--- src/rtl/yazmac_yaz_kuyruk_pkg.sv ---
// Shared micro-op header for the retire-side write queue.
// It defines the bit layout of the retiring micro-op, packed LSB first:
// GECERLI, HY_YAZ, HY, HY_DEGER, DDY_YAZ, DDY_ADRES, DDY_VERI.
package yazmac_yaz_kuyruk_pkg;

    localparam int GECERLI_KON = 0;
    localparam int HY_YAZ_KON  = 1;
    localparam int HY_KON      = 2;

    function automatic int hy_deger_kon(input int hy_bit);
        return HY_KON + hy_bit;
    endfunction

    function automatic int ddy_yaz_kon(input int hy_bit, input int veri_bit);
        return hy_deger_kon(hy_bit) + veri_bit;
    endfunction

    function automatic int ddy_adres_kon(input int hy_bit, input int veri_bit);
        return ddy_yaz_kon(hy_bit, veri_bit) + 1;
    endfunction

    function automatic int ddy_veri_kon(input int hy_bit, input int veri_bit, input int adres_bit);
        return ddy_adres_kon(hy_bit, veri_bit) + adres_bit;
    endfunction

    function automatic int uis_bit(input int hy_bit, input int veri_bit, input int adres_bit);
        return ddy_veri_kon(hy_bit, veri_bit, adres_bit) + veri_bit;
    endfunction

endpackage

--- src/rtl/yazmac_yaz_kuyruk_fifo.sv ---
// Generic synchronous FIFO that holds pending write-queue entries.
// With YAZMAC_YAZ_BYPASS_EN defined, the FIFO also exposes its storage,
// read pointer and occupancy so that the parent can search the pending writes.
module yazmac_yaz_fifo #(
    parameter int DERINLIK = 4,
    parameter int GENIS    = 8,
    localparam int PTR_BIT = $clog2(DERINLIK)
) (
    input  logic             clk,
    input  logic             rst_n,
    input  logic             push,
    input  logic             pop,
    input  logic [GENIS-1:0] din,
    output logic [GENIS-1:0] dout,
    output logic             full,
    output logic             empty
`ifdef YAZMAC_YAZ_BYPASS_EN
    ,
    output logic [DERINLIK-1:0][GENIS-1:0] girdiler,
    output logic [PTR_BIT-1:0]             bas_ptr,
    output logic [PTR_BIT:0]               doluluk
`endif
);

    localparam int SAYI_BIT = PTR_BIT + 1;

    logic [DERINLIK-1:0][GENIS-1:0] mem;
    logic [PTR_BIT-1:0]             oku_ptr;
    logic [PTR_BIT-1:0]             yaz_ptr;
    logic [SAYI_BIT-1:0]            sayi;
    logic                           yaz_en;
    logic                           oku_en;

    assign full   = (sayi == SAYI_BIT'(DERINLIK));
    assign empty  = (sayi == '0);
    assign yaz_en = push && !full;
    assign oku_en = pop && !empty;
    assign dout   = mem[oku_ptr];

`ifdef YAZMAC_YAZ_BYPASS_EN
    assign girdiler = mem;
    assign bas_ptr  = oku_ptr;
    assign doluluk  = sayi;
`endif

    // Storage carries no reset; only entries below the count are meaningful.
    always_ff @(posedge clk) begin
        if (yaz_en) mem[yaz_ptr] <= din;
    end

    // Pointers wrap naturally because the depth is a power of two.
    always_ff @(posedge clk) begin
        if (!rst_n) begin
            oku_ptr <= '0;
            yaz_ptr <= '0;
            sayi    <= '0;
        end else begin
            if (yaz_en) yaz_ptr <= yaz_ptr + 1'b1;
            if (oku_en) oku_ptr <= oku_ptr + 1'b1;
            case ({yaz_en, oku_en})
                2'b10:   sayi <= sayi + 1'b1;
                2'b01:   sayi <= sayi - 1'b1;
                default: sayi <= sayi;
            endcase
        end
    end

endmodule

--- src/rtl/yazmac_yaz_kuyruk.sv ---
// Retire-side write queue. It buffers the register-file and CSR writes of
// retiring micro-ops and drains them in order through the write ports.
// Optional macro YAZMAC_YAZ_BYPASS_EN adds a pending-write lookup port.
module yazmac_yaz_kuyruk
    import yazmac_yaz_kuyruk_pkg::*;
#(
    parameter int DERINLIK      = 4,
    parameter int HY_BIT        = 5,
    parameter int VERI_BIT      = 32,
    parameter int DDY_ADRES_BIT = 12,
    parameter int UIS_BIT       = uis_bit(HY_BIT, VERI_BIT, DDY_ADRES_BIT)
) (
    input  logic                     clk_g,
    input  logic                     rst_g,
    input  logic [UIS_BIT-1:0]       yoy_uis_g,
    output logic                     yoy_hazir_c,
    output logic                     yo_yaz_c,
    output logic [HY_BIT-1:0]        yo_yaz_hedef_c,
    output logic [VERI_BIT-1:0]      yo_yaz_veri_c,
    output logic                     ddy_yaz_c,
    output logic [DDY_ADRES_BIT-1:0] ddy_yaz_hedef_c,
    output logic [VERI_BIT-1:0]      ddy_yaz_veri_c,
    input  logic                     ddy_hazir_g
`ifdef YAZMAC_YAZ_BYPASS_EN
    ,
    input  logic [HY_BIT-1:0]        oku_adres_g,
    output logic                     oku_bekliyor_c,
    output logic [VERI_BIT-1:0]      oku_veri_c
`endif
);

    localparam int PTR_BIT  = $clog2(DERINLIK);
    localparam int HD_KON   = hy_deger_kon(HY_BIT);
    localparam int DY_KON   = ddy_yaz_kon(HY_BIT, VERI_BIT);
    localparam int DA_KON   = ddy_adres_kon(HY_BIT, VERI_BIT);
    localparam int DV_KON   = ddy_veri_kon(HY_BIT, VERI_BIT, DDY_ADRES_BIT);

    typedef struct packed {
        logic                     rf_yaz;
        logic                     csr_yaz;
        logic [HY_BIT-1:0]        hy;
        logic [VERI_BIT-1:0]      hy_deger;
        logic [DDY_ADRES_BIT-1:0] ddy_adres;
        logic [VERI_BIT-1:0]      ddy_veri;
    } girdi_t;

    localparam int GIRDI_BIT = $bits(girdi_t);

    girdi_t yeni;
    girdi_t bas;
    logic   dolu;
    logic   bos;
    logic   kabul;
    logic   aktif;
    logic   cikar;
    logic   yazildi;

    // x0 writes are dropped at the door so they can never reach the port.
    assign yeni.rf_yaz    = yoy_uis_g[HY_YAZ_KON] && (yoy_uis_g[HY_KON +: HY_BIT] != '0);
    assign yeni.csr_yaz   = yoy_uis_g[DY_KON];
    assign yeni.hy        = yoy_uis_g[HY_KON +: HY_BIT];
    assign yeni.hy_deger  = yoy_uis_g[HD_KON +: VERI_BIT];
    assign yeni.ddy_adres = yoy_uis_g[DA_KON +: DDY_ADRES_BIT];
    assign yeni.ddy_veri  = yoy_uis_g[DV_KON +: VERI_BIT];

    // Ready depends only on occupancy: a full queue never accepts through a pop.
    assign yoy_hazir_c = !dolu;
    assign kabul       = yoy_uis_g[GECERLI_KON] && yoy_hazir_c && (yeni.rf_yaz || yeni.csr_yaz);

    // Reset gates the ports so nothing is issued in a reset cycle.
    assign aktif = rst_g && !bos;
    assign cikar = aktif && (!bas.csr_yaz || ddy_hazir_g);

    assign yo_yaz_c        = aktif && bas.rf_yaz && !yazildi;
    assign yo_yaz_hedef_c  = yo_yaz_c ? bas.hy : '0;
    assign yo_yaz_veri_c   = yo_yaz_c ? bas.hy_deger : '0;
    assign ddy_yaz_c       = aktif && bas.csr_yaz;
    assign ddy_yaz_hedef_c = ddy_yaz_c ? bas.ddy_adres : '0;
    assign ddy_yaz_veri_c  = ddy_yaz_c ? bas.ddy_veri : '0;

`ifdef YAZMAC_YAZ_BYPASS_EN
    logic [DERINLIK-1:0][GIRDI_BIT-1:0] girdiler;
    logic [PTR_BIT-1:0]                 bas_ptr;
    logic [PTR_BIT:0]                   doluluk;
    logic [PTR_BIT-1:0]                 idx;
    girdi_t                             g;
`endif

    yazmac_yaz_fifo #(
        .DERINLIK (DERINLIK),
        .GENIS    (GIRDI_BIT)
    ) u_fifo (
        .clk      (clk_g),
        .rst_n    (rst_g),
        .push     (kabul),
        .pop      (cikar),
        .din      (yeni),
        .dout     (bas),
        .full     (dolu),
        .empty    (bos)
`ifdef YAZMAC_YAZ_BYPASS_EN
        ,
        .girdiler (girdiler),
        .bas_ptr  (bas_ptr),
        .doluluk  (doluluk)
`endif
    );

    // Register-file write fires once per entry, even while its CSR write stalls.
    always_ff @(posedge clk_g) begin
        if (!rst_g)        yazildi <= 1'b0;
        else if (cikar)    yazildi <= 1'b0;
        else if (yo_yaz_c) yazildi <= 1'b1;
    end

`ifdef YAZMAC_YAZ_BYPASS_EN
    // Walk oldest to youngest so the youngest matching entry wins.
    always_comb begin
        oku_bekliyor_c = 1'b0;
        oku_veri_c     = '0;
        idx            = '0;
        g              = '0;
        for (int i = 0; i < DERINLIK; i++) begin
            idx = bas_ptr + PTR_BIT'(i);
            g   = girdiler[idx];
            if (((PTR_BIT+1)'(i) < doluluk) && g.rf_yaz && (g.hy == oku_adres_g) &&
                (oku_adres_g != '0)) begin
                oku_bekliyor_c = 1'b1;
                oku_veri_c     = g.hy_deger;
            end
        end
    end
`endif

endmodule

--- config.mk ---
export PLATFORM = asap7
export DESIGN_NAME = yazmac_yaz_kuyruk
export DESIGN_NICKNAME = d
export VERILOG_FILES = /design/src/rtl/yazmac_yaz_kuyruk_pkg.sv /design/src/rtl/yazmac_yaz_kuyruk_fifo.sv /design/src/rtl/yazmac_yaz_kuyruk.sv
export SDC_FILE = /design/constraint.sdc
export NUM_CORES = 1
export LEC_CHECK = 0
export BUFFER_PORTS_ARGS = -buffer_cell BUFx2_ASAP7_75t_R
export CORE_UTILIZATION = 50
export CORNER = TC
export DETAILED_ROUTE_END_ITERATION = 8
export PLACE_DENSITY = 0.69
export SYNTH_ARGS = -nofsm -noshare
export SYNTH_HDL_FRONTEND = slang
export SYNTH_HIERARCHICAL = 1
export SYNTH_MINIMUM_KEEP_SIZE = 0
export SYNTH_SLANG_ARGS = --single-unit
--- constraint.sdc ---
# times in ps, capacitances in fF
create_clock -name clk_g -period 995 [get_ports clk_g]
set_clock_uncertainty 20 [all_clocks]
set_input_delay 49.75 -clock clk_g [delete_from_list [all_inputs] [get_ports clk_g]]
set_output_delay 49.75 -clock clk_g [all_outputs]
set_load 1 [all_outputs]
---- After elaboration in Yosys (flattened, before gate mapping) ----
Cells that the tools add are included.
storage, ports and cells
  output and inout bits ................... 84
  word-level logic and storage cells ...... 50
  bits of input ports ..................... 87
  bits in registers ....................... 340
cells by class
  equal/unequal tests ..................... 3
  bitwise gates (word level) .............. 1
  reductions and logical operators ........ 21
  $lt $le $gt $ge ......................... 3
  add/sub/neg operators ................... 4
  muxes and demuxes ....................... 10
operator list
  kind                                                                count
  bitwise mux 332 bit                                                 1
  binary-select mux 83 bit (select 2 bit)                             1
  demux 83 bit (select 2 bit)                                         1
  2-to-1 mux 83 bit                                                   2
  2-to-1 mux 32 bit                                                   2
  2-to-1 mux 12 bit                                                   1
  logical AND 1 bit                                                   11
  < comparator 2 x 3 -> 1 bit (second input constant)                 2
  one-hot mux 3 bit (2 select lines)                                  1
  2-to-1 mux 5 bit                                                    1
  nonzero test 5 bit                                                  1
  adder 2 x 1 -> 2 bit (second input constant)                        2
  zero test 1 bit                                                     4
  adder 3 x 1 -> 3 bit (second input constant)                        1
  equality test 3 bit (second input constant)                         1
  zero test 3 bit                                                     1
  subtractor 3 x 1 -> 3 bit (second input constant)                   1
  equality test 2 x 1 -> 1 bit (second input constant)                1
  equality test 2 bit (second input constant)                         1
  greater-or-equal comparator 2 x 1 -> 1 bit (second input constant)  1
  logical OR 1 bit                                                    2
  nonzero test 2 bit                                                  1
  OR reduction 2 bit                                                  1
  inverter 1 bit                                                      1

---- Depth between registers and ports, before layout ----
Gate-level depths: netlist (run 1).
  depth after elaboration ................. 8
  depth in mapped cells ................... 13
  depth with buffers taken out ............ 9

---- Modules after synthesis ----
Netlist (run 1), hierarchy kept.
by module, submodules not included
  module             cells an instance  area each (um^2)  seq. area each (um^2)  times used
  yazmac_yaz_fifo    1770               224.532           98.852                 1
  yazmac_yaz_kuyruk  106                10.891            0.292                  1

---- Worst setup path after synthesis (run 1) ----
OpenSTA, ideal clock, no wires.
  path type ............................... reg2reg
  start ................................... register u_fifo.oku_ptr[0]
  end ..................................... register u_fifo.oku_ptr[1]
  path slack .............................. 594.6 ps
  clock period less this slack ............ 400.4 ps
  required time ........................... 958.3 ps
  library setup time ...................... 16.7 ps
  cell stages (with the launch flop) ...... 14
  buffers on the path ..................... 4
  data arrival time ....................... 363.6 ps
  cell sequence ........................... DFFHQNx1 > BUFx2 > BUFx3 > BUFx2 > NOR2x1 > AO21x1 > AO21x1 > INVx1 > OA211x2 > BUFx2 > INVx1 > OR3x1 > XNOR2x2 > AND2x2
RTL lines
  element                 RTL line                      text
  from (decl)             yazmac_yaz_kuyruk_fifo.sv:28  logic [PTR_BIT-1:0] oku_ptr;
  from (signal assigned)  yazmac_yaz_kuyruk_fifo.sv:59  if (oku_en) oku_ptr <= oku_ptr + 1'b1;

==> qor.txt, run 1 <==
GRT Total Usage: 9.78%
Synth cell types: 28
post-synthesis compound-gate area fraction: 27.5%
Placed Instances: 2,066
Finished Layout Cells: 2,421
Critical Path RT: 925 ps
CP arrival: 650 ps
Synth Instances: 1,876
max-cap viol count: 0
gpl congestion: 0.521
startpoint types: flop
critical path's largest stage delay: 108 ps
largest vdd supply drop: 0.00252 V
CTS Sinks: 340
Max Fclk: 1.39 GHz
final instance area: 271 µm²
number of fill cells in the layout: 2,416
unrepaired setup endpoints after global routing: no
Worst-Margin Slew: 265 ps
I/O pins: 171
first-pass GRT wire length: 7.41 mm
pin count of the biggest net entering global routing: 167
critical path fanouts, max: 55
vias in the first global route: 15,500
DIE WIDTH: 23.7 µm
share of the synthesized area in the top cell type: 42.1%
layout cell share with drive strength beyond 1: 32.3%
worst path bufs/invs: 5
setup TNS: 0 ps
CTS root buf: BUFx8
CP most frequent cell: INVx2
WL per Instance: 1.90 µm
Max Transition Viols Final: 0
Crit Path Category: reg -> out
Die ar.: 562 µm²
DRT iter0 DRCs: 308
Simple-Gate Fraction of Synth Area: 19.9%
final setup vio count: 0
leak pwr: 234 nW
TritonRoute pass-1 iters: 4
post-cts sizing count: 0
Max-slew headroom: 17.1%
largest family of logic cells by synthesized area: compound AO/OA/AOI/OAI gates
Seq/Total Area, Yosys: 42.1%
final hold violations: 0
area share of xor/xnor cells in the synthesized design: 0.272%
cell area after placement: 238 µm²
clock power share: 21.5%
post-route ant nets: 0
# DRC: 0
nets@finish: 2,335
# rows: 80
Psw: 444 µW
register share of total power: 50.9%
Die Height: 23.7 µm
number of synthesis warnings: 33
Post-Syn Area: 235 µm²
crit path cell chain: INVx2 > BUFx3 > OA211x2 > AO21x1 > INVx1 > OR4x1 > INVx2 > AND2x2 > BUFx2
area growth from synthesis to layout: 15.0%
Design Power: 1.59 mW
HPWL Detailed: 2.61 mm
vias: 16,400
combinational power share: 27.5%
register bit total from synthesis: 340
detailed-route wire length: 4.60 mm
initial core utilization: 50.3%
Min Clock Period, post-route: 720 ps
grt total ovfl: 0
syn nets: 1,963
CTS tree: done
status: finished, final reports clean
path type of the worst min-delay path: in -> reg
clk slew on worst S/H paths: 20 ps
Synth area leaders: DFFHQNx1, AO21x1, NOR2x1, OA211x2, AOI21x1
period utilisation layout: 72.4%
core footprint: 468 µm²
area share of fa/ha/maj cells after synthesis: 0%
Avg Inst Size Synth: 0.125 µm²
Slowest cell on crit path: INVx2
Power Density: 5860 nW/µm²
post-synth top area cell: DFFHQNx1
CTS max path bufs: 3
Num CTS Buffers: 20
# port buffers: 170
clock latency on the worst-skew pair: 91 ps
internal power: 1.14 mW
Top delay family on crit path: buffers and inverters
ANT cells: 0
H-tree levels: 1
Crit. End Element: output pin
Sw Share: 28.0%
Vias per Instance: 6.78
==> kinds of logic (layout without fill, tap and decap cells) <==
family	Yosys count	after routing
buffers and inverters	334	719
XOR/XNOR	4	4
AND/OR/NAND/NOR	519	519
AO/OA/AOI/OAI	679	679
flip-flops	340	340
==> synth_stat cells <==
cell type	instances
AO21x1	499
DFFHQNx1	340
NOR2x1	335
INVx1	178
BUFx2	89
OA211x2	89
AOI21x1	83
NAND2x1	83
AND2x2	65
BUFx3	22
AND2x4	21
BUFx6f	18
BUFx12f	16
BUFx4f	8
AND3x1	7
OA21x2	5
OR3x1	3
XNOR2x2	3
INVx2	2
OR4x1	2
AOI211x1	1
AOI22x1	1
BUFx5	1
NAND2x2	1
NOR3x1	1
OAI21x1	1
OR2x2	1
XOR2x2	1
==> registers in the layout, summed over array words and instances, names as in the netlist <==
name            count
u_fifo/oku_ptr      2
yazildi             1
u_fifo/yaz_ptr      2
u_fifo/sayi         3
u_fifo/mem        332
==> power by group through the flow <==
| stage | registers [mW] | clock network (mW) | logic [mW] |
|---|---|---|---|
| global placement | 0.821 | 0 | 0.379 |
| finish | 0.808 | 0.341 | 0.436 |
| floorplan | 0.811 | 0 | 0.358 |
| detailed placement | 0.823 | 0 | 0.382 |
| CTS | 0.809 | 0.345 | 0.435 |
| global route | 0.817 | 0.355 | 0.463 |
==> worst paths after layout <==
kind	start	to	slack, ps	cells past startpoint
setup / recovery	u_fifo/oku_ptr[1]	yo_yaz_veri_c[1]	275	9
hold / removal	yoy_uis_g[6]	u_fifo/mem[80]	2	4
setup reg to reg	u_fifo/sayi[0]	u_fifo/mem[71]	428	10
hold reg to reg	yazildi	yazildi	39	1
==> stage by stage <==
step / worst slack [ps] / utilization, % / hold WS (ps)
6_report: 275 / 57.9 / 1.88
5_1_grt: 240 / 57.9 / 0.145
4_1_cts: 265 / 57.7 / 0.103
3_5_place_dp: 356 / 50.8 / 38.8
3_3_place_gp: 371 / 50.8 / 37.9
2_1_floorplan: 595 / - / 31.0
==> area by class of cell <==
type / instances / area, µm² / area share (%)
multi-input cells: 1202 / 112 / 41.4
clock buffers: 32 / 9.07 / 3.35
clock inverters: 3 / 0.525 / 0.194
inverters: 180 / 7.92 / 2.93
flip-flops and latches: 340 / 99.2 / 36.7
repair buffers: 504 / 37.2 / 13.7
well taps: 160 / 4.67 / 1.72
==> worst reg2reg max path, delay by kind of cell, from the launching register on <==
kind                   cells  stage delay, ps
buffers and inverters      3             161
AND/OR/NAND/NOR            4             152
AO/OA/AOI/OAI              3             146
flip-flops                 1              82
==> per-layer routing <==
layer | wire length, µm | GRT usage, %
M2 | 1930 | 23.9
M3 | 2230 | 20.2
M4 | 338 | 1.94
M5 | 104 | 1.41
M6 | 0 | 0
M7 | 0 | 0
==> what timing repair did <==
action,CTS,global route
hold buffers,308,12
setup buffers,0,0
hold endpoints to repair,340,33
==> cells in the final DEF (no fill, tap or decap), types with 2 or more instances in the layout <==
master    netlist  routed
BUFx16f         0      18
OR3x1           3       3
BUFx2          89     490
BUFx6f         18       2
INVx2           2       3
AND3x1          7       7
AND2x2         65      65
AOI21x1        83      83
BUFx24          0       3
NOR2x1        335     335
AND2x4         21      21
BUFx8           0       3
OR4x1           2       2
OA21x2          5       5
BUFx10          0       7
AO21x1        499     499
DFFHQNx1      340     337
DFFHQNx3        0       2
BUFx3          22      11
XNOR2x2         3       3
INVx1         178     177
NAND2x1        83      83
BUFx4f          8       2
OA211x2        89      89
No activity file was read; power rests on OpenSTA's default activity.
==> run 2: changes to the inputs <==
==> constraint.sdc (replaced) <==
# times in ps, capacitances in fF
create_clock -name clk_g -period 690 [get_ports clk_g]
set_clock_uncertainty 20 [all_clocks]
set_input_delay 34.5 -clock clk_g [delete_from_list [all_inputs] [get_ports clk_g]]
set_output_delay 34.5 -clock clk_g [all_outputs]
set_load 1 [all_outputs]
==> qor.txt, run 2 (synthesis results as in run 1) <==
status: finished, final reports clean
number of fill cells in the layout: 2,413
startpoint types: flop
gpl congestion: 0.519
grt total ovfl: 0
clk slew on worst S/H paths: 17 ps
TritonRoute pass-1 iters: 3
Max-slew headroom: 13.4%
Die ar.: 562 µm²
area growth from synthesis to layout: 18.4%
pin count of the biggest net entering global routing: 119
R2R depth: 10
Max Fclk: 1.49 GHz
CTS Sinks: 340
detailed-route wire length: 4.68 mm
cell area after placement: 238 µm²
Min Clock Period, post-route: 669 ps
CTS root buf: BUFx8
H-tree levels: 1
Crit. End Element: output pin
Slowest cell on crit path: DFFHQNx3
leak pwr: 243 nW
reg2reg setup slack: 179 ps
largest vdd supply drop: 0.00407 V
nets@finish: 2,429
worst path bufs/invs: 3
HPWL Detailed: 2.49 mm
Critical Path RT: 636 ps
period utilisation layout: 96.9%
Largest register FFs: 332
# rows: 80
I/O pins: 171
crit path cell chain: BUFx10 > BUFx24 > NAND2x1 > OA211x2 > AO21x1 > AND2x2 > BUFx2
final hold slack: 2.96 ps
Design Power: 2.32 mW
unrepaired setup endpoints after global routing: no
FF+latch area: 99.2 µm²
FF-to-FF Start: u_fifo/sayi[0]
hold_sp: yoy_uis_g[72]
critical path fanouts, max: 114
setup TNS: 0 ps
Top delay family on crit path: buffers and inverters
DRT iter0 DRCs: 340
# DRC: 0
vias: 16,700
largest reg by FF count: u_fifo/mem
path type of the worst min-delay path: in -> reg
most common cell after layout, fill and taps aside: BUFx2
Post-CTS Setup Bufs: 0
CP arrival: 614 ps
Max Transition Viols Final: 0
max-cap viol count: 0
Vias per Instance: 6.65
CTS tree: done
GRT Total Usage: 9.85%
critical path's largest stage delay: 116 ps
cell depth of the worst min-delay path: 5
Num CTS Buffers: 20
DIE WIDTH: 23.7 µm
core footprint: 468 µm²
final hold violations: 0
area of the multi-input gates: 112 µm²
CTS max path bufs: 3
final instance area: 279 µm²
clock latency on the worst-skew pair: 91 ps
Crit Path Category: reg -> out
ANT cells: 0
Worst-Margin Slew: 277 ps
hold endpoint: u_fifo/mem[186]
# port buffers: 170
reg2reg end: u_fifo/mem[173]
initial core utilization: 50.3%
Power Density: 8330 nW/µm²
vias in the first global route: 16,200
post-route ant nets: 0
commonest cells after routing, fill and taps aside: BUFx2, AO21x1, DFFHQNx1, NOR2x1, INVx1
first-pass GRT wire length: 7.48 mm
layout cell share with drive strength beyond 1: 35.0%
Top Registers: u_fifo/mem (332), u_fifo/sayi (3)
Die Height: 23.7 µm
WL per Instance: 1.86 µm
final setup vio count: 0
==> run 2: cell types whose count changed in the layout (fill, tap and decap cells not counted), sizes merged <==
| cell | delta |
|---|---|
| INV | +3 |
| BUF | +91 |
==> run 2: final cells by class <==
class                   count  share of cell area, %
clock buffers              29                   3.35
clock inverters             6                  0.262
inverters                 180                   2.84
multi-input cells        1202                   40.2
flip-flops and latches    340                   35.6
well taps                 160                   1.67
repair buffers            598                   16.1
==> run 2: what timing repair did <==
action                    4_1_cts  5_1_grt
hold endpoints to repair      340        7
hold buffers                  410        4
gates resized for setup         0        0
==> run 2: stage by stage <==
stage                     utilization (%)  std cells  setup WS (ps)
after floorplan                         -       1876            290
after global placement               50.9       2065            217
after detailed placement             51.0       2066            214
after CTS                            59.5       2511            114
after global routing                 59.6       2515           77.8
final                                59.6       2515           21.1
==> run 2: how the worst max path moves through the flow <==
stage / cells past startpoint / slack [ps] / endpoint / startpoint
3_3_place_gp: 6 / 217 / ddy_yaz_veri_c[27] / u_fifo/oku_ptr[0]
3_5_place_dp: 8 / 214 / ddy_yaz_hedef_c[6] / u_fifo/oku_ptr[0]
2_1_floorplan: 13 / 290 / u_fifo/oku_ptr[1] / u_fifo/oku_ptr[0]
5_1_grt: 7 / 78 / ddy_yaz_veri_c[28] / u_fifo/oku_ptr[0]
6_report: 7 / 21 / ddy_yaz_veri_c[29] / u_fifo/oku_ptr[0]
4_1_cts: 8 / 114 / ddy_yaz_hedef_c[6] / u_fifo/oku_ptr[0]
==> run 2: worst min-delay path, delay by kind of cell <==
| family | cells | cell delay, ps |
|---|---|---|
| AO/OA/AOI/OAI | 1 | 21 |
| buffers and inverters | 4 | 71 |
==> run 2: power breakdown <==
part,internal [mW],switching (mW)
clock,0.297,0.213
combinational,0.393,0.253
sequential,0.984,0.181
total,1.67,0.647
==> run 2: per-layer routing <==
metal	part of all wire [%]	GRT usage [%]	routed length, µm
M2	41	22.5	1900
M3	49	21.4	2300
M4	7.3	1.74	341
M5	2.8	1.96	130
M6	0	0	0
M7	0	0	0
==> run 3: changes to the inputs <==
--- a/config.mk
+++ b/config.mk
@@ -5,6 +5,7 @@
 export SDC_FILE = /design/constraint.sdc
 export NUM_CORES = 1
 export LEC_CHECK = 0
+export ABC_CLOCK_PERIOD_IN_PS = 690
 export BUFFER_PORTS_ARGS = -buffer_cell BUFx2_ASAP7_75t_R
 export CORE_UTILIZATION = 50
 export CORNER = TC
==> constraint.sdc (replaced) <==
# times in ps, capacitances in fF
create_clock -name clk_g -period 690 [get_ports clk_g]
set_clock_uncertainty 20 [all_clocks]
set_input_delay 207 -clock clk_g [delete_from_list [all_inputs] [get_ports clk_g]]
set_output_delay 207 -clock clk_g [all_outputs]
set_load 1 [all_outputs]
==> qor.txt, run 3 (synthesis results as in run 1) <==
DIE WIDTH: 23.7 µm
core footprint: 468 µm²
CP arrival: 436 ps
WL per Instance: 2.06 µm
Largest register FFs: 332
ANT cells: 0
pin count of the biggest net entering global routing: 111
number of fill cells in the layout: 2,442
CTS max path bufs: 3
R2R depth: 9
Worst-Margin Slew: 257 ps
# port buffers: 170
largest reg by FF count: u_fifo/mem
setup TNS: 0 ps
Worst setup endpoint: yo_yaz_veri_c[10]
gpl congestion: 0.519
commonest cells after routing, fill and taps aside: AO21x1, DFFHQNx1, NOR2x1, INVx1, BUFx2
most common cell after layout, fill and taps aside: AO21x1
final hold violations: 0
Crit Path Category: reg -> out
DRT iter0 DRCs: 284
Max-slew headroom: 19.8%
clock latency on the worst-skew pair: 88 ps
largest vdd supply drop: 0.00370 V
Top Registers: u_fifo/mem (332), u_fifo/sayi (3)
TritonRoute pass-1 iters: 4
Min Clock Period, post-route: 663 ps
post-route ant nets: 0
grt total ovfl: 0
final instance area: 246 µm²
# rows: 80
Max Fclk: 1.51 GHz
Num CTS Buffers: 19
clk slew on worst S/H paths: 16 ps
Critical Path RT: 463 ps
FF-to-FF Start: u_fifo/sayi[0]
GRT Total Usage: 9.15%
post-cts sizing count: 0
Die Height: 23.7 µm
reg2reg end: u_fifo/mem[190]
area growth from synthesis to layout: 4.57%
I/O pins: 171
Post-CTS Setup Bufs: 0
dpl ws: 55.7 ps
CTS Sinks: 340
Vias per Instance: 7.05
CP startpoint: u_fifo/oku_ptr[0]
Die ar.: 562 µm²
Power Density: 8650 nW/µm²
unrepaired setup endpoints after global routing: no
cell area after placement: 239 µm²
CTS tree: done
final hold slack: 38.7 ps
max-cap viol count: 0
vias: 14,800
vias in the first global route: 14,000
reg2reg setup slack: 253 ps
detailed-route wire length: 4.33 mm
leak pwr: 211 nW
H-tree levels: 1
period utilisation layout: 96.1%
Crit. End Element: output pin
final setup vio count: 0
final worst slack: 27.0 ps
HPWL Detailed: 2.52 mm
FF+latch area: 99.2 µm²
critical path fanouts, max: 110
layout cell share with drive strength beyond 1: 21.3%
CTS root buf: BUFx8
startpoint types: flop
# DRC: 0
nets@finish: 2,021
Max Transition Viols Final: 0
initial core utilization: 50.3%
first-pass GRT wire length: 6.85 mm
hold-fix buffers at CTS: 0
path type of the worst min-delay path: reg -> reg
area of the multi-input gates: 112 µm²
status: finished, final reports clean
[run 3: changes by cell type in the layout (fill, tap and decap cells not counted), sizes merged]
cell     previous run  this run
INV               185       183
BUF               627       220
CKINVDC             1         0
[run 3: worst max-delay path: stages (launching register included)]
cell and delay (ps):
DFFHQNx3 94, BUFx6f 46, NAND2x1 45, OA211x2 34, AO21x1 22, AND2x4 20, BUFx2 18
[run 3: per-stage QoR]
stage	utilization [%]	cells	total power [mW]
global placement	51.1	2073	1.73
global route	52.6	2105	2.20
CTS	52.6	2105	2.14
detailed placement	51.1	2073	1.74
floorplan	-	1876	1.69
finish	52.6	2105	2.13
[run 3: report_power, final]
group          switching, mW  total, mW  internal, mW  leakage, nW
sequential             0.180       1.16         0.984         77.9
clock                  0.199      0.413         0.214         11.1
combinational          0.229      0.553         0.324          122
[run 3: how the worst min path moves through the flow]
| stage | slack, ps | to | cells after the start | startpoint |
|---|---|---|---|---|
| floorplan | 36 | yazildi | 1 | yazildi |
| global placement | 39 | yazildi | 1 | yazildi |
| detailed placement | 38 | yazildi | 1 | yazildi |
| CTS | 39 | yazildi | 1 | yazildi |
| global route | 42 | yazildi | 1 | yazildi |
| finish | 39 | yazildi | 1 | yazildi |
[run 3: area by class of cell]
class                   count  share of cell area (%)
multi-input cells        1202                    45.5
flip-flops and latches    340                    40.3
repair buffers            191                    6.06
inverters                 180                    3.22
clock buffers              29                    2.88
well taps                 160                    1.90
clock inverters             3                   0.107
[run 3: per-layer routing]
metal  GRT usage [%]  up-vias  wire, µm
M1                 -     6204         -
M2              22.2     7917      1850
M3              18.3      609      2000
M4              1.97      117       338
M5              2.14        0       146
M6                 0        0         0
M7                 0        -         0
